`src/rtl/id_stage_buf.sv`:
```
// ---------------------------------------------------------------------------
// id_stage_buf
//   Buffered instruction-decode stage between IF_ID and ID_EX.
//   Fetched instructions are queued in an IBUF_DEPTH-entry FIFO. The head
//   entry is decoded combinationally and loaded into the ID output register.
//   Load-use hazards against the output register insert bubbles, which are
//   counted in a saturating counter.
//
// Parameters
//   IBUF_DEPTH  FIFO entries (>= 1, any integer)
//   HAZARD_EN   1 = insert load-use bubbles, 0 = never stall on hazards
//   CNT_W       width of bubble_cnt
//
// Ports
//   clk, rst_          clock, synchronous active-high reset
//   flush, stall       from EX: discard everything / hold output register
//   if_valid/if_ready  handshake toward IF (if_pc, if_instr carry payload)
//   id_valid, id_pc    registered instruction toward ID_EX
//   opcode, rd_addr, rs1_addr, rs2_addr, func3, func7, imm, illegal
//                      registered decode results
//   bubble_cnt         number of hazard bubbles inserted (saturating)
// ---------------------------------------------------------------------------
module id_stage_buf #(
    parameter int IBUF_DEPTH = 2,
    parameter int HAZARD_EN  = 1,
    parameter int CNT_W      = 16
) (
    input  logic             clk,
    input  logic             rst_,
    input  logic             flush,
    input  logic             stall,
    input  logic             if_valid,
    input  logic [31:0]      if_pc,
    input  logic [31:0]      if_instr,
    output logic             if_ready,
    output logic             id_valid,
    output logic [31:0]      id_pc,
    output logic [6:0]       opcode,
    output logic [4:0]       rd_addr,
    output logic [4:0]       rs1_addr,
    output logic [4:0]       rs2_addr,
    output logic [2:0]       func3,
    output logic [6:0]       func7,
    output logic [31:0]      imm,
    output logic             illegal,
    output logic [CNT_W-1:0] bubble_cnt
);

    localparam int PTR_W    = (IBUF_DEPTH > 1) ? $clog2(IBUF_DEPTH) : 1;
    localparam int CNT_BITS = $clog2(IBUF_DEPTH + 1);
    localparam logic [CNT_BITS-1:0] DEPTH_C = CNT_BITS'(IBUF_DEPTH);

    localparam logic [6:0] OPC_LOAD   = 7'b0000011;
    localparam logic [6:0] OPC_FENCE  = 7'b0001111;
    localparam logic [6:0] OPC_OPIMM  = 7'b0010011;
    localparam logic [6:0] OPC_AUIPC  = 7'b0010111;
    localparam logic [6:0] OPC_STORE  = 7'b0100011;
    localparam logic [6:0] OPC_OP     = 7'b0110011;
    localparam logic [6:0] OPC_LUI    = 7'b0110111;
    localparam logic [6:0] OPC_BRANCH = 7'b1100011;
    localparam logic [6:0] OPC_JALR   = 7'b1100111;
    localparam logic [6:0] OPC_JAL    = 7'b1101111;
    localparam logic [6:0] OPC_SYSTEM = 7'b1110011;

    // FIFO storage and bookkeeping
    logic [31:0]         r_pc_mem    [IBUF_DEPTH];
    logic [31:0]         r_instr_mem [IBUF_DEPTH];
    logic [PTR_W-1:0]    r_head;
    logic [PTR_W-1:0]    r_tail;
    logic [CNT_BITS-1:0] r_count;

    // Output register
    logic             r_id_valid;
    logic [31:0]      r_id_pc;
    logic [31:0]      r_instr;
    logic [31:0]      r_imm;
    logic             r_illegal;
    logic [CNT_W-1:0] r_bubble_cnt;

    logic        w_push;
    logic        w_pop;
    logic        w_head_valid;
    logic [31:0] w_head_pc;
    logic [31:0] w_head_instr;
    logic [31:0] w_imm;
    logic        w_illegal;
    logic        w_rs1_used;
    logic        w_rs2_used;
    logic        w_hazard;

    // Pointers wrap explicitly so non-power-of-two depths work.
    function automatic logic [PTR_W-1:0] next_ptr(input logic [PTR_W-1:0] p);
        return (p == PTR_W'(IBUF_DEPTH - 1)) ? '0 : p + PTR_W'(1);
    endfunction

    // Readiness depends only on occupancy: no push-while-full bypass even
    // when the head is being popped in the same cycle.
    assign if_ready     = !rst_ && (r_count < DEPTH_C);
    assign w_push       = if_valid && if_ready && !flush;
    assign w_head_valid = (r_count != '0);
    assign w_head_pc    = r_pc_mem[r_head];
    assign w_head_instr = r_instr_mem[r_head];

    // Immediate format, illegal flag and register usage of the head entry
    always_comb begin
        w_imm      = '0;
        w_illegal  = 1'b0;
        w_rs1_used = 1'b1;
        w_rs2_used = 1'b0;
        case (w_head_instr[6:0])
            OPC_LOAD, OPC_OPIMM, OPC_JALR, OPC_SYSTEM, OPC_FENCE:
                w_imm = {{20{w_head_instr[31]}}, w_head_instr[31:20]};
            OPC_STORE: begin
                w_imm      = {{20{w_head_instr[31]}}, w_head_instr[31:25],
                              w_head_instr[11:7]};
                w_rs2_used = 1'b1;
            end
            OPC_BRANCH: begin
                w_imm      = {{19{w_head_instr[31]}}, w_head_instr[31],
                              w_head_instr[7], w_head_instr[30:25],
                              w_head_instr[11:8], 1'b0};
                w_rs2_used = 1'b1;
            end
            OPC_LUI, OPC_AUIPC: begin
                w_imm      = {w_head_instr[31:12], 12'b0};
                w_rs1_used = 1'b0;
            end
            OPC_JAL: begin
                w_imm      = {{11{w_head_instr[31]}}, w_head_instr[31],
                              w_head_instr[19:12], w_head_instr[20],
                              w_head_instr[30:21], 1'b0};
                w_rs1_used = 1'b0;
            end
            OPC_OP:
                w_rs2_used = 1'b1;
            default:
                w_illegal = 1'b1;
        endcase
    end

    // Load in the output register whose result the head instruction needs
    assign w_hazard = (HAZARD_EN != 0) && r_id_valid
                   && (r_instr[6:0] == OPC_LOAD) && (r_instr[11:7] != 5'd0)
                   && w_head_valid
                   && ((w_rs1_used && (w_head_instr[19:15] == r_instr[11:7]))
                    || (w_rs2_used && (w_head_instr[24:20] == r_instr[11:7])));

    assign w_pop = !flush && !stall && w_head_valid && !w_hazard;

    // Storage array: no reset needed, occupancy is tracked by r_count
    always_ff @(posedge clk) begin
        if (w_push) begin
            r_pc_mem[r_tail]    <= if_pc;
            r_instr_mem[r_tail] <= if_instr;
        end
    end

    always_ff @(posedge clk) begin
        if (rst_ || flush) begin
            r_head  <= '0;
            r_tail  <= '0;
            r_count <= '0;
        end else begin
            if (w_push)
                r_tail <= next_ptr(r_tail);
            if (w_pop)
                r_head <= next_ptr(r_head);
            case ({w_push, w_pop})
                2'b10:   r_count <= r_count + CNT_BITS'(1);
                2'b01:   r_count <= r_count - CNT_BITS'(1);
                default: r_count <= r_count;
            endcase
        end
    end

    always_ff @(posedge clk) begin
        if (rst_) begin
            r_id_valid   <= 1'b0;
            r_id_pc      <= '0;
            r_instr      <= '0;
            r_imm        <= '0;
            r_illegal    <= 1'b0;
            r_bubble_cnt <= '0;
        end else if (flush) begin
            r_id_valid <= 1'b0;
            r_id_pc    <= '0;
            r_instr    <= '0;
            r_imm      <= '0;
            r_illegal  <= 1'b0;
        end else if (stall) begin
            r_id_valid <= r_id_valid;
        end else if (w_head_valid && !w_hazard) begin
            r_id_valid <= 1'b1;
            r_id_pc    <= w_head_pc;
            r_instr    <= w_head_instr;
            r_imm      <= w_imm;
            r_illegal  <= w_illegal;
        end else if (w_head_valid) begin
            // Bubble: zeroed register also clears the load, so the hazard
            // resolves on the following cycle.
            r_id_valid <= 1'b0;
            r_id_pc    <= '0;
            r_instr    <= '0;
            r_imm      <= '0;
            r_illegal  <= 1'b0;
            if (r_bubble_cnt != '1)
                r_bubble_cnt <= r_bubble_cnt + CNT_W'(1);
        end else begin
            r_id_valid <= 1'b0;
        end
    end

    assign id_valid   = r_id_valid;
    assign id_pc      = r_id_pc;
    assign opcode     = r_instr[6:0];
    assign rd_addr    = r_instr[11:7];
    assign func3      = r_instr[14:12];
    assign rs1_addr   = r_instr[19:15];
    assign rs2_addr   = r_instr[24:20];
    assign func7      = r_instr[31:25];
    assign imm        = r_imm;
    assign illegal    = r_illegal;
    assign bubble_cnt = r_bubble_cnt;

endmodule

```
`config.mk`:
```
export PLATFORM = asap7
export DESIGN_NAME = id_stage_buf
export DESIGN_NICKNAME = d
export VERILOG_FILES = /design/src/rtl/id_stage_buf.sv
export SDC_FILE = /design/constraint.sdc
export NUM_CORES = 1
export LEC_CHECK = 0
export ABC_CLOCK_PERIOD_IN_PS = 620
export BUFFER_PORTS_ARGS = -buffer_cell BUFx2_ASAP7_75t_R
export CAP_MARGIN = 20
export CORE_MARGIN = 1
export CORE_UTILIZATION = 55
export CORNER = BC
export DETAILED_ROUTE_END_ITERATION = 12
export PLACE_DENSITY = 0.79
export SYNTH_ARGS = -nofsm -noshare
export SYNTH_HDL_FRONTEND = slang
export SYNTH_SLANG_ARGS = --single-unit
```
`constraint.sdc`:
```
# times in ps, capacitances in fF
create_clock -name clk -period 620 [get_ports clk]
set_clock_uncertainty 10 [all_clocks]
set_input_delay 124 -clock clk [delete_from_list [all_inputs] [get_ports clk]]
set_output_delay 124 -clock clk [all_outputs]
set_load 5 [all_outputs]
```
; ---- Yosys cells after proc, flatten, opt, wreduce, memory -nomap -nowiden
; Memories as Yosys holds them, arrays and structs flattened. A register that Yosys moved wholly into a read port is not among the register bits.
; Cells that the tools add are included.
[word_totals]
mem_count = 2
output_inout_bits = 115
regBits = 118
inputBits = 69
ram_bits = 128
[op_classes]
reduce_logical = 31
add_sub_neg = 5
n_bitwise = 3
n_eq_ne = 17
n_lt_le_gt_ge = 1
mux = 20
[memory_table]
columns = memory, words, width, rd, rd_ports_with_merged_regs, write_ports, line_no
row1 = r_instr_mem, 2, 32, 1, 1, 1, 67  ; logic [31:0] r_instr_mem [IBUF_DEPTH];
row2 = r_pc_mem, 2, 32, 1, 1, 1, 66  ; logic [31:0] r_pc_mem [IBUF_DEPTH];
[op_table]
columns = cell, n
row1 = case mux 32 bit (5 select lines), 1
row2 = 2-to-1 mux 32 bit, 4
row3 = "equality test 7 bit, second input constant", 4
row4 = "equality test 7 x 6 -> 1 bit, second input constant", 3
row5 = "adder 16 x 1 -> 16 bit, second input constant", 1
row6 = "inequality test 16 bit, second input constant", 1
row7 = "equality test 7 x 2 -> 1 bit, second input constant", 2
row8 = "equality test 7 x 5 -> 1 bit, second input constant", 2
row9 = 2-to-1 mux 1 bit, 14
row10 = logical AND 1 bit, 13
row11 = OR reduction 11 bit, 1
row12 = equality test 5 bit, 2
row13 = "equality test 7 x 4 -> 1 bit, second input constant", 1
row14 = nonzero test 2 bit, 3
row15 = OR reduction 3 bit, 2
row16 = AND reduction 5 bit, 1
row17 = nonzero test 5 bit, 1
row18 = OR reduction 5 bit, 1
row19 = zero test 1 bit, 4
row20 = case mux 2 bit (2 select lines), 1
row21 = OR reduction 2 bit, 2
row22 = NOT 1 bit, 3
row23 = "adder 1 bit, second input constant", 2
row24 = "adder 2 x 1 -> 2 bit, second input constant", 1
row25 = 6 further kinds, 7

; ---- Longest topological paths before layout
; Gate-level depths: netlist of the first run.
[depth]
ltp_word = 10
depth_mapped = 10
depth_no_buf = 8

; ---- Least setup slack after synthesis of the first run
; Ideal clock, no wire load.
[synth_timing]
path_kind = input-to-output
start = input rst_
end = output if_ready
t_arrival_ps = 204.0
cell_stages = 4
slack_ps = 282.0
path_cell_list = BUFx2 > INVx1 > BUFx2 > AND2x2
[synth_via]
elab_chain_len = 2
[synth_lines]
columns = element, line_no
row1 = from (decl), 29  ; input logic rst_,
row2 = zero test 1 bit, 98  ; assign if_ready = !rst_ && (r_count < DEPTH_C);
row3 = logical AND 1 bit, 98
row4 = to (decl), 35  ; output logic if_ready,
; No other way between the ends.

==> results of run 1 <==
[layout by cell type (no fill, tap or decap), types with 3 or more instances in the layout]
master    instances
NAND2x1          86
INVx1           167
AO21x1          169
AOI21x1          12
BUFx4             3
OA21x2           52
OAI21x1          10
AND4x1            8
DFFHQNx1        246
AND2x4            3
OR4x1             6
BUFx2           199
NOR2x1           98
OR3x1            28
BUFx6f            3
AND2x2          111
BUFx8            25
BUFx3             5
OR2x2             8
NAND3x1           5
OA211x2          78
AND3x1           37
XNOR2x2          16
AO22x1           10
AO32x1           19
[per-stage QoR]
stage	cells	area, um2	hold slack (ps)
6_report	1556	180	29.5
5_1_grt	1556	180	31.5
4_1_cts	1556	180	29.4
3_5_place_dp	1507	173	29.1
3_3_place_gp	1505	173	28.3
2_1_floorplan	1274	161	27.4
[area by class of cell]
| class | instances | area share |
|---|---|---|
| repair buffers | 192 | 0.0802 |
| clock inverters | 1 | 0.000405 |
| multi-input cells | 774 | 0.419 |
| inverters | 168 | 0.0409 |
| well taps | 126 | 0.0204 |
| clock buffers | 48 | 0.0382 |
| flip-flops and latches | 247 | 0.400 |
[layer usage]
layer / vias to the layer above / part of all wire / global-route usage / wire length (um)
M1: 4464 / - / - / -
M2: 5822 / 0.40 / 0.256 / 1280
M3: 737 / 0.44 / 0.194 / 1420
M4: 148 / 0.12 / 0.0352 / 399
M5: 0 / 0.039 / 0.0271 / 125
M6: 0 / 0 / 0 / 0
M7: - / 0 / 0 / 0
[flip-flops by register name (all words and copies together), names as in the netlist, named ones only]
signal,count
bubble_cnt,16
id_pc,32
id_valid,1
illegal,1
imm,32
r_count,2
r_head,1
r_instr,32
r_instr_mem,64
r_pc_mem,64
r_tail,1
[power groups by stage]
stage                     Combinational (W)  Clock (W)  Sequential (W)
after floorplan                    0.000222          0        0.000742
after global placement             0.000249          0        0.000745
after detailed placement           0.000252          0        0.000745
after CTS                          0.000253   0.000486        0.000727
after global routing               0.000265   0.000505        0.000729
final                              0.000254   0.000483        0.000727
[path summary, 6_finish.rpt]
| kind | depth (start not counted) | slack, ps | end | startpoint |
|---|---|---|---|---|
| worst max register to register | 9 | 198 | imm[19] | flop |
| worst min-delay path | 1 | 29 | bubble_cnt[10] | bubble_cnt[10] |
| worst max-delay path | 9 | 198 | imm[19] | flop |
| worst min register to register | 1 | 29 | bubble_cnt[10] | bubble_cnt[10] |
[cell families (layout without fill, tap and decap cells)]
kind of cell | count (synthesis) | in the layout | share of synthesized area
simple gates | 399 | 399 | 0.223
compound gates | 357 | 357 | 0.226
buf+inv | 253 | 409 | 0.0865
flops | 247 | 247 | 0.447
xor+xnor | 18 | 18 | 0.0181
==> flow_summary_export.csv, run 1 <==
group,metric,value,unit
cells_and_area,layout-drive-gt1-share,0.362,
clock_tree,cts_tree,"done",
floorplan,coreArea,290,um2
pwr,switching_power,0.000359,W
timing,finalSetupViolCount,0,
clock_tree,clock_latency,75,ps
synth,async_flop_share,0,
routing,num_vias,11171,
cells_and_area,final_net_count,1480,
critical_path,startpoint_type,"flop",
routing,drt_iter0_markers,291,
floorplan,die_w,19.1,um
synth,synth.avg_cell_area,0.127,um2
synth,synth_area_leader_cell,"DFFHQNx1",
status,status,"complete, no violations",
clock_tree,cts_made_buffers,28,
global_route,grt_overflow,0,
clock_tree,cts-htree-levels,1,
timing,finalHoldViolCount,0,
timing,fin_crit,422,ps
cells_and_area,seqCellArea,72.0,um2
routing,ant_nets,0,
floorplan,start_util,0.555,
clock_tree,cts_setup_buffers,0,
critical_path,crit_buf_inv,1,
place,io_buffers,183,
synth,yosysTopAreaCellShare,0.447,
clock_tree,postCtsResizedCells,0,
cells_and_area,postLayoutCoreUtil,0.620,
critical_path,required,676,ps
clock_tree,clkSlewWorstSetupHoldPaths,12,ps
place,pre_cts_ws,205,ps
pwr,pwr-share-seq,0.497,
floorplan,die-height,19.1,um
global_route,grt_pass1_vias,10012,
routing,wire_per_inst,2.07,um
floorplan,die_area,365,um2
place,dp_hpwl,2250,um
synth,synth_cell_type_count,34,
routing,drc,0,
synth,mappedNetlistNets,1343,
pwr,power.leakage,117,nW
floorplan,num_rows,63,
pwr,power_per_cell_area,8140,nW/um2
pwr,p_sw_frac,0.245,
synth,seq_area_frac_synth,0.447,
clock_tree,cts_root_buf,"BUFx4",
routing,vias_per_cell,7.18,
timing,fin_ws,198,ps
critical_path,path_cells,"BUFx3 > AND2x4 > AOI21x1 > AND4x1 > OA21x2 > OA33x2 > AND2x4 > OA211x2 > OA21x2",
clock_tree,clock_path_buffers,3,
critical_path,path_class,"reg2reg",
critical_path,max_stage_delay,66,ps
min_path,min_path_type,"reg2reg",
cells_and_area,area_delta_synth_final,11.6,%
global_route,grt_first_pass_wirelength,5020,um
pwr,intPower,0.00111,W
pwr,total_power,0.00146,W
cells_and_area,antenna_cells,0,
timing,finalSetupTns,0,ps
synth,yosys-top-cells-count,"DFFHQNx1 (247), AO21x1 (170), INVx1 (167), AND2x2 (111), NOR2x1 (100)",
global_route,grt_max_degree,131,
cells_and_area,multi_input_area,75.5,um2
synth,synth_area_leaders,"DFFHQNx1 (45%), AO21x1 (9.2%), AND2x2 (6.0%)",
timing,slew_headroom,0.225,
synth,ys.flop_type,"DFFHQNx1",
timing,fmax,2370,MHz
floorplan,io_pins,184,
critical_path,end_kind,"flop",
synth,synth_most_common_cell,"DFFHQNx1",
timing,timing.final.crit_share,0.681,
critical_path,crit_slowest_cell,"DFFHQNx2",
routing,wl,3230,um
clock_tree,cts.sinks,247,
pwr,power_frac_comb,0.174,
global_route,grtUsageTotal,0.104,
place,gp_congestion,0.586,
synth,yosysWarnings,1,
timing,final_max_slew_viol_count,0,
clock_tree,hold_buffers,0,
pwr,peakVddDrop,3.03,mV
timing,worstMarginPinSlew,248,ps
cells_and_area,fill_cells,1559,
routing,dr.pass1.iters,4,
job,drv_cap,0,
critical_path,cp_max_fo,51,
pwr,pwr-share-clk,0.330,
critical_path,cp_top_family,"compound AO/OA/AOI/OAI gates",
timing,rsz0062_at_grt,"false",
synth,synth_area,161,um2
synth,syn_inst,1274,
critical_path,worstPathArrival,478,ps
synth,ys_ff_latch,247,
Note: power is estimated with default switching activity, not from simulation.
==> inputs of run 2 (changes only) <==
==> config.mk (replaced) <==
export PLATFORM = asap7
export DESIGN_NAME = id_stage_buf
export DESIGN_NICKNAME = d
export VERILOG_FILES = /design/src/rtl/id_stage_buf.sv
export SDC_FILE = /design/constraint.sdc
export NUM_CORES = 1
export LEC_CHECK = 0
export ABC_AREA = 1
export ABC_CLOCK_PERIOD_IN_PS = 358
export BUFFER_PORTS_ARGS = -buffer_cell BUFx2_ASAP7_75t_R
export CAP_MARGIN = 20
export CORE_MARGIN = 1
export CORE_UTILIZATION = 53
export CORNER = BC
export DETAILED_ROUTE_END_ITERATION = 12
export PLACE_DENSITY = 0.78
export SYNTH_ARGS = -nofsm -noshare
export SYNTH_HDL_FRONTEND = slang
export SYNTH_SLANG_ARGS = --single-unit
==> constraint.sdc (replaced) <==
# times in ps, capacitances in fF
create_clock -name clk -period 358 [get_ports clk]
set_clock_uncertainty 10 [all_clocks]
set_input_delay 71.6 -clock clk [delete_from_list [all_inputs] [get_ports clk]]
set_output_delay 71.6 -clock clk [all_outputs]
set_load 5 [all_outputs]
==> run 2 against run 1 <==
Effect of this change: setup slack worse by 180 ps; largest cell class unchanged; non-clock buffer count increased by 71; critical path depth up 6; sequential cell count unchanged; fmax grew 23%; critical endpoint is now imm[7]; highest routed layer unchanged.
==> flow_summary_export.csv, run 2 <==
group,metric,value,unit
status,status,"complete, no violations",
critical_path,startpoint_type,"flop",
routing,drc,0,
floorplan,io_pins,184,
floorplan,coreArea,338,um2
critical_path,worstPathArrival,393,ps
cells_and_area,final_net_count,1715,
timing,final_max_slew_viol_count,0,
routing,vias_per_cell,6.69,
routing,dr.pass1.iters,4,
synth,yosys-top-cells-count,"DFFHQNx1 (247), NAND2x1 (218), INVx1 (157), OA21x2 (143), NOR2x1 (127)",
timing,worstMarginPinSlew,149,ps
synth,synth.avg_cell_area,0.126,um2
clock_tree,postCtsResizedCells,0,
timing,finalHoldViolCount,0,
routing,wire_per_inst,1.91,um
clock_tree,cts_tree,"done",
global_route,grt_first_pass_wirelength,5450,um
synth,synth_area_leaders,"DFFHQNx1 (40%), NAND2x1 (11%), OA21x2 (8.1%)",
place,placed_area,194,um2
floorplan,die_area,420,um2
pwr,peakVddDrop,3.64,mV
critical_path,end_kind,"flop",
timing,fmax,2910,MHz
timing,finalSetupViolCount,0,
cells_and_area,top_regs,"r_instr_mem (64), r_pc_mem (64)",
clock_tree,clkSlewWorstSetupHoldPaths,12,ps
critical_path,crit_slowest_cell,"DFFHQNx2",
cells_and_area,layout_commonest_cell,"BUFx2",
synth,async_flop_share,0,
clock_tree,clock_latency,75,ps
cells_and_area,fill_cells,1797,
floorplan,die_w,20.5,um
clock_tree,cts-htree-levels,1,
pwr,power_per_cell_area,12300,nW/um2
global_route,grtUsageTotal,0.0991,
routing,num_vias,12071,
place,dp_hpwl,2460,um
synth,ys_ff_latch,247,
cells_and_area,antenna_cells,0,
critical_path,crit_buf_inv,3,
global_route,grt_max_degree,116,
synth,yosysWarnings,1,
critical_path,cp_top_family,"simple AND/OR/NAND/NOR gates",
critical_path,max_stage_delay,52,ps
timing,fin_crit,343,ps
global_route,grt_pass1_vias,11115,
synth,mappedNetlistNets,1507,
synth,synth_cell_type_count,33,
floorplan,start_util,0.536,
cells_and_area,layout-drive-gt1-share,0.370,
cells_and_area,area_delta_synth_final,13.4,%
critical_path,cp_max_fo,38,
timing,slew_headroom,0.535,
clock_tree,cts_root_buf,"BUFx4",
synth,yosysTopAreaCellShare,0.398,
clock_tree,clock_path_buffers,3,
routing,ant_nets,0,
critical_path,required,408,ps
floorplan,die-height,20.5,um
timing,timing.final.crit_share,0.959,
synth,ys.flop_type,"DFFHQNx1",
floorplan,num_rows,68,
synth,synth_most_common_cell,"DFFHQNx1",
timing,rsz0062_at_grt,"false",
critical_path,path_cells,"BUFx6f > NAND2x1 > NAND2x1 > INVx1 > NAND2x1 > NOR2x2 > NAND2x2 > NAND2x2 > NOR2x2 > OAI21x1 > NAND2x2 > BUFx6f > NOR2x1 > NAND2x1 > AOI21x1",
timing,finalSetupTns,0,ps
job,drv_cap,0,
place,io_buffers,183,
global_route,grt_overflow,0,
synth,syn_inst,1438,
routing,drt_iter0_markers,228,
place,gp_congestion,0.568,
cells_and_area,final_cell_mix,"BUFx2 (247), DFFHQNx1 (246), NAND2x1 (217)",
cells_and_area,multi_input_area,94.4,um2
critical_path,path_common_cell,"NAND2x1",
min_path,min_path_type,"in2reg",
cells_and_area,seqCellArea,72.0,um2
routing,wl,3450,um
critical_path,path_class,"reg2reg",
clock_tree,cts.sinks,247,
synth,seq_area_frac_synth,0.398,
synth,synth_area_leader_cell,"DFFHQNx1",
synth,synth_area,181,um2
cells_and_area,final_area,205,um2
pwr,power.leakage,137,nW
clock_tree,cts_made_buffers,29,
## run 2: worst register-to-register path, delay by kind of cell (launching register included)
| family | cells | stage delay [ps] |
|---|---|---|
| simple gates | 10 | 174 |
| compound gates | 2 | 26 |
| buf+inv | 3 | 69 |
| flops | 1 | 52 |
## run 2: cell type report
cell class                      count  share of cell area
Inverter                          162              0.0354
Timing Repair Buffer              263              0.0993
Clock inverter                      1            0.000355
Clock buffer                       51              0.0349
Sequential cell                   247               0.351
Tap cell                          136              0.0193
Multi-Input combinational cell    943               0.460
## run 2: cell families after synthesis
logic type | share of synthesized area
compound gates | 0.217
xor+xnor | 0.0142
buf+inv | 0.0818
flops | 0.398
simple gates | 0.290
## run 2: final timing paths
check                  from                  to  cells after the start  slack (ps)
max                    flop              imm[7]                     15          15
min            if_instr[11]  r_instr_mem[1][11]                      2           5
max reg2reg            flop              imm[7]                     15          15
min reg2reg  bubble_cnt[15]      bubble_cnt[15]                      1          27
## run 2: power by group
part           switching (W)  internal, W
combinational       0.000214     0.000225
clock               0.000374     0.000486
sequential         0.0000639      0.00117
## run 2: stage by stage
stage / util / power (W) / cells / hold slack (ps) / worst slack, ps
2_1_floorplan: - / 0.00164 / 1438 / 25.4 / 56.1
3_3_place_gp: 0.574 / 0.00169 / 1698 / 26.4 / 22.9
3_5_place_dp: 0.574 / 0.00169 / 1698 / 26.9 / 17.4
4_1_cts: 0.596 / 0.00253 / 1752 / 0.0169 / 18.3
5_1_grt: 0.607 / 0.00260 / 1803 / -0.0150 / 0.185
6_report: 0.607 / 0.00254 / 1803 / 4.65 / 14.8
## run 2: layer usage
layer	vias up	wire (um)	GRT usage
M2	6406	1430	0.245
M3	572	1560	0.188
M4	129	334	0.0276
M7	-	0	0
M5	0	120	0.0253
M1	4964	-	-
M6	0	0	0
## run 2: timing repair
action	in CTS	in global routing
endpoints found under the hold margin	3	87
setup buffers	0	0
hold buffers	2	51
==> inputs of run 3 (changes only) <==
--- a/config.mk
+++ b/config.mk
@@ -5,15 +5,16 @@
 export SDC_FILE = /design/constraint.sdc
 export NUM_CORES = 1
 export LEC_CHECK = 0
-export ABC_AREA = 1
 export ABC_CLOCK_PERIOD_IN_PS = 358
 export BUFFER_PORTS_ARGS = -buffer_cell BUFx2_ASAP7_75t_R
 export CAP_MARGIN = 20
 export CORE_MARGIN = 1
-export CORE_UTILIZATION = 53
+export CORE_UTILIZATION = 52
 export CORNER = BC
 export DETAILED_ROUTE_END_ITERATION = 12
+export HOLD_SLACK_MARGIN = 5.0
 export PLACE_DENSITY = 0.78
+export SKIP_LAST_GASP = 1
 export SYNTH_ARGS = -nofsm -noshare
 export SYNTH_HDL_FRONTEND = slang
 export SYNTH_SLANG_ARGS = --single-unit
==> run 3 against run 2 <==
Effect of this change: combinational power is 4% higher; non-clock buffer count is 1 higher; first-iteration DRC count is 24% higher; die area is 8.4% lower; register-to-register slack better by 4 ps; fmax is 1.1% higher; via count is 4.5% lower; total power is 1.4% higher; critical path type unchanged; largest cell class unchanged.
==> flow_summary_export.csv, run 3 (synthesis gave the netlist of run 1 again) <==
group,metric,value,unit
status,status,"complete, no violations",
floorplan,die_area,384,um2
pwr,peakVddDrop,3.71,mV
pwr,power.leakage,122,nW
global_route,grt_first_pass_wirelength,5200,um
critical_path,path_cells,"BUFx6f > AND2x2 > AO21x1 > XNOR2x2 > AND5x1 > AOI22x1 > OR2x2 > OA211x2 > OA211x2",
global_route,grt_pass1_vias,10490,
clock_tree,cts.sinks,247,
routing,vias_per_cell,7.06,
routing,dr.pass1.iters,4,
cells_and_area,antenna_cells,0,
pwr,switching_power,0.000638,W
cells_and_area,final_net_count,1553,
pwr,p_sw_frac,0.248,
timing,finalSetupViolCount,0,
timing,timing.final.crit_share,0.949,
timing,slew_headroom,0.468,
place,gp_congestion,0.598,
place,placed_area,174,um2
timing,fin_ws,18.4,ps
cells_and_area,final_area,186,um2
clock_tree,cts_tree,"done",
critical_path,end_kind,"flop",
floorplan,start_util,0.531,
min_path,min_path_type,"in2reg",
routing,drc,0,
global_route,grtUsageTotal,0.102,
routing,num_vias,11523,
pwr,pwr-share-clk,0.333,
routing,ant_nets,0,
critical_path,cp_max_fo,36,
clock_tree,cts-htree-levels,1,
place,dp_hpwl,2310,um
clock_tree,cts_root_buf,"BUFx4",
cells_and_area,layout-drive-gt1-share,0.394,
routing,wl,3320,um
critical_path,startpoint_type,"flop",
floorplan,die_w,19.6,um
pwr,power_per_cell_area,13800,nW/um2
timing,worstMarginPinSlew,170,ps
routing,drt_iter0_markers,282,
critical_path,path_class,"reg2reg",
timing,finalHoldViolCount,0,
critical_path,worstPathArrival,399,ps
global_route,grt_overflow,0,
pwr,pwr-share-seq,0.490,
critical_path,cp_top_family,"compound AO/OA/AOI/OAI gates",
clock_tree,clock_latency,76,ps
floorplan,num_rows,64,
pwr,power_frac_comb,0.177,
place,io_buffers,183,
timing,fin_crit,340,ps
cells_and_area,final_cell_mix,"BUFx2 (259), DFFHQNx1 (246), AO21x1 (169)",
clock_tree,clkSlewWorstSetupHoldPaths,13,ps
job,drv_cap,0,
floorplan,die-height,19.6,um
critical_path,max_stage_delay,48,ps
timing,finalSetupTns,0,ps
clock_tree,clock_path_buffers,3,
cells_and_area,postLayoutCoreUtil,0.613,
critical_path,path_common_cell,"OA211x2",
cells_and_area,layout_commonest_cell,"BUFx2",
clock_tree,cts_setup_buffers,0,
timing,fmax,2940,MHz
cells_and_area,area_delta_synth_final,15.3,%
critical_path,required,417,ps
timing,rsz0062_at_grt,"false",
clock_tree,cts_made_buffers,29,
routing,wire_per_inst,2.03,um
pwr,intPower,0.00193,W
floorplan,coreArea,303,um2
timing,final_max_slew_viol_count,0,
floorplan,io_pins,184,
critical_path,crit_slowest_cell,"OA211x2",
global_route,grt_max_degree,105,
critical_path,crit_buf_inv,1,
cells_and_area,top_regs,"r_instr_mem (64), r_pc_mem (64)",
place,pre_cts_ws,26.0,ps
run 3: metrics by stage:
| step | hold slack [ps] | total power [W] | std cells |
|---|---|---|---|
| finish | 11.0 | 0.00257 | 1633 |
| global route | 7.70 | 0.00263 | 1633 |
| CTS | 9.54 | 0.00257 | 1633 |
| detailed placement | 28.9 | 0.00173 | 1516 |
| global placement | 28.7 | 0.00172 | 1516 |
| floorplan | 27.4 | 0.00167 | 1274 |
run 3: path summary, 6_finish.rpt:
check / start / to / slack (ps) / depth (start not counted)
max reg2reg: flop / id_pc[16] / 18 / 9
min: rst_ / bubble_cnt[15] / 11 / 3
min reg2reg: bubble_cnt[10] / bubble_cnt[10] / 29 / 1
max: flop / id_pc[16] / 18 / 9
run 3: cell type report:
| class | count | area (um2) |
|---|---|---|
| Fill cell | 1545 | 118 |
| Multi-Input combinational cell | 774 | 75.5 |
| Sequential cell | 247 | 72.0 |
| Timing Repair Buffer | 264 | 19.9 |
| Inverter | 168 | 7.36 |
| Clock buffer | 50 | 7.06 |
| Tap cell | 128 | 3.73 |
| Clock inverter | 2 | 0.175 |
run 3: power groups by stage:
stage | combinational, W | clock (W) | sequential (W)
5_1_grt | 0.000475 | 0.000893 | 0.00126
3_3_place_gp | 0.000431 | 0 | 0.00129
4_1_cts | 0.000453 | 0.000860 | 0.00126
6_report | 0.000455 | 0.000855 | 0.00126
3_5_place_dp | 0.000436 | 0 | 0.00129
2_1_floorplan | 0.000384 | 0 | 0.00128
run 3: tightest hold or removal path: stages:
cell	delay, ps
BUFx2	10
BUFx2	18
AOI21x1	7
run 3: routing by layer:
layer	track usage	vias up	wire length, um
M1	-	4613	-
M2	0.247	6073	1320
M3	0.194	699	1490
M4	0.0312	138	377
M5	0.0257	0	126
M6	0	0	0
M7	0	-	0
run 3: what timing repair did:
action                    in CTS  in global routing
resized for setup              0                  0
hold buffers                  65                  0
hold endpoints to repair     130                  0
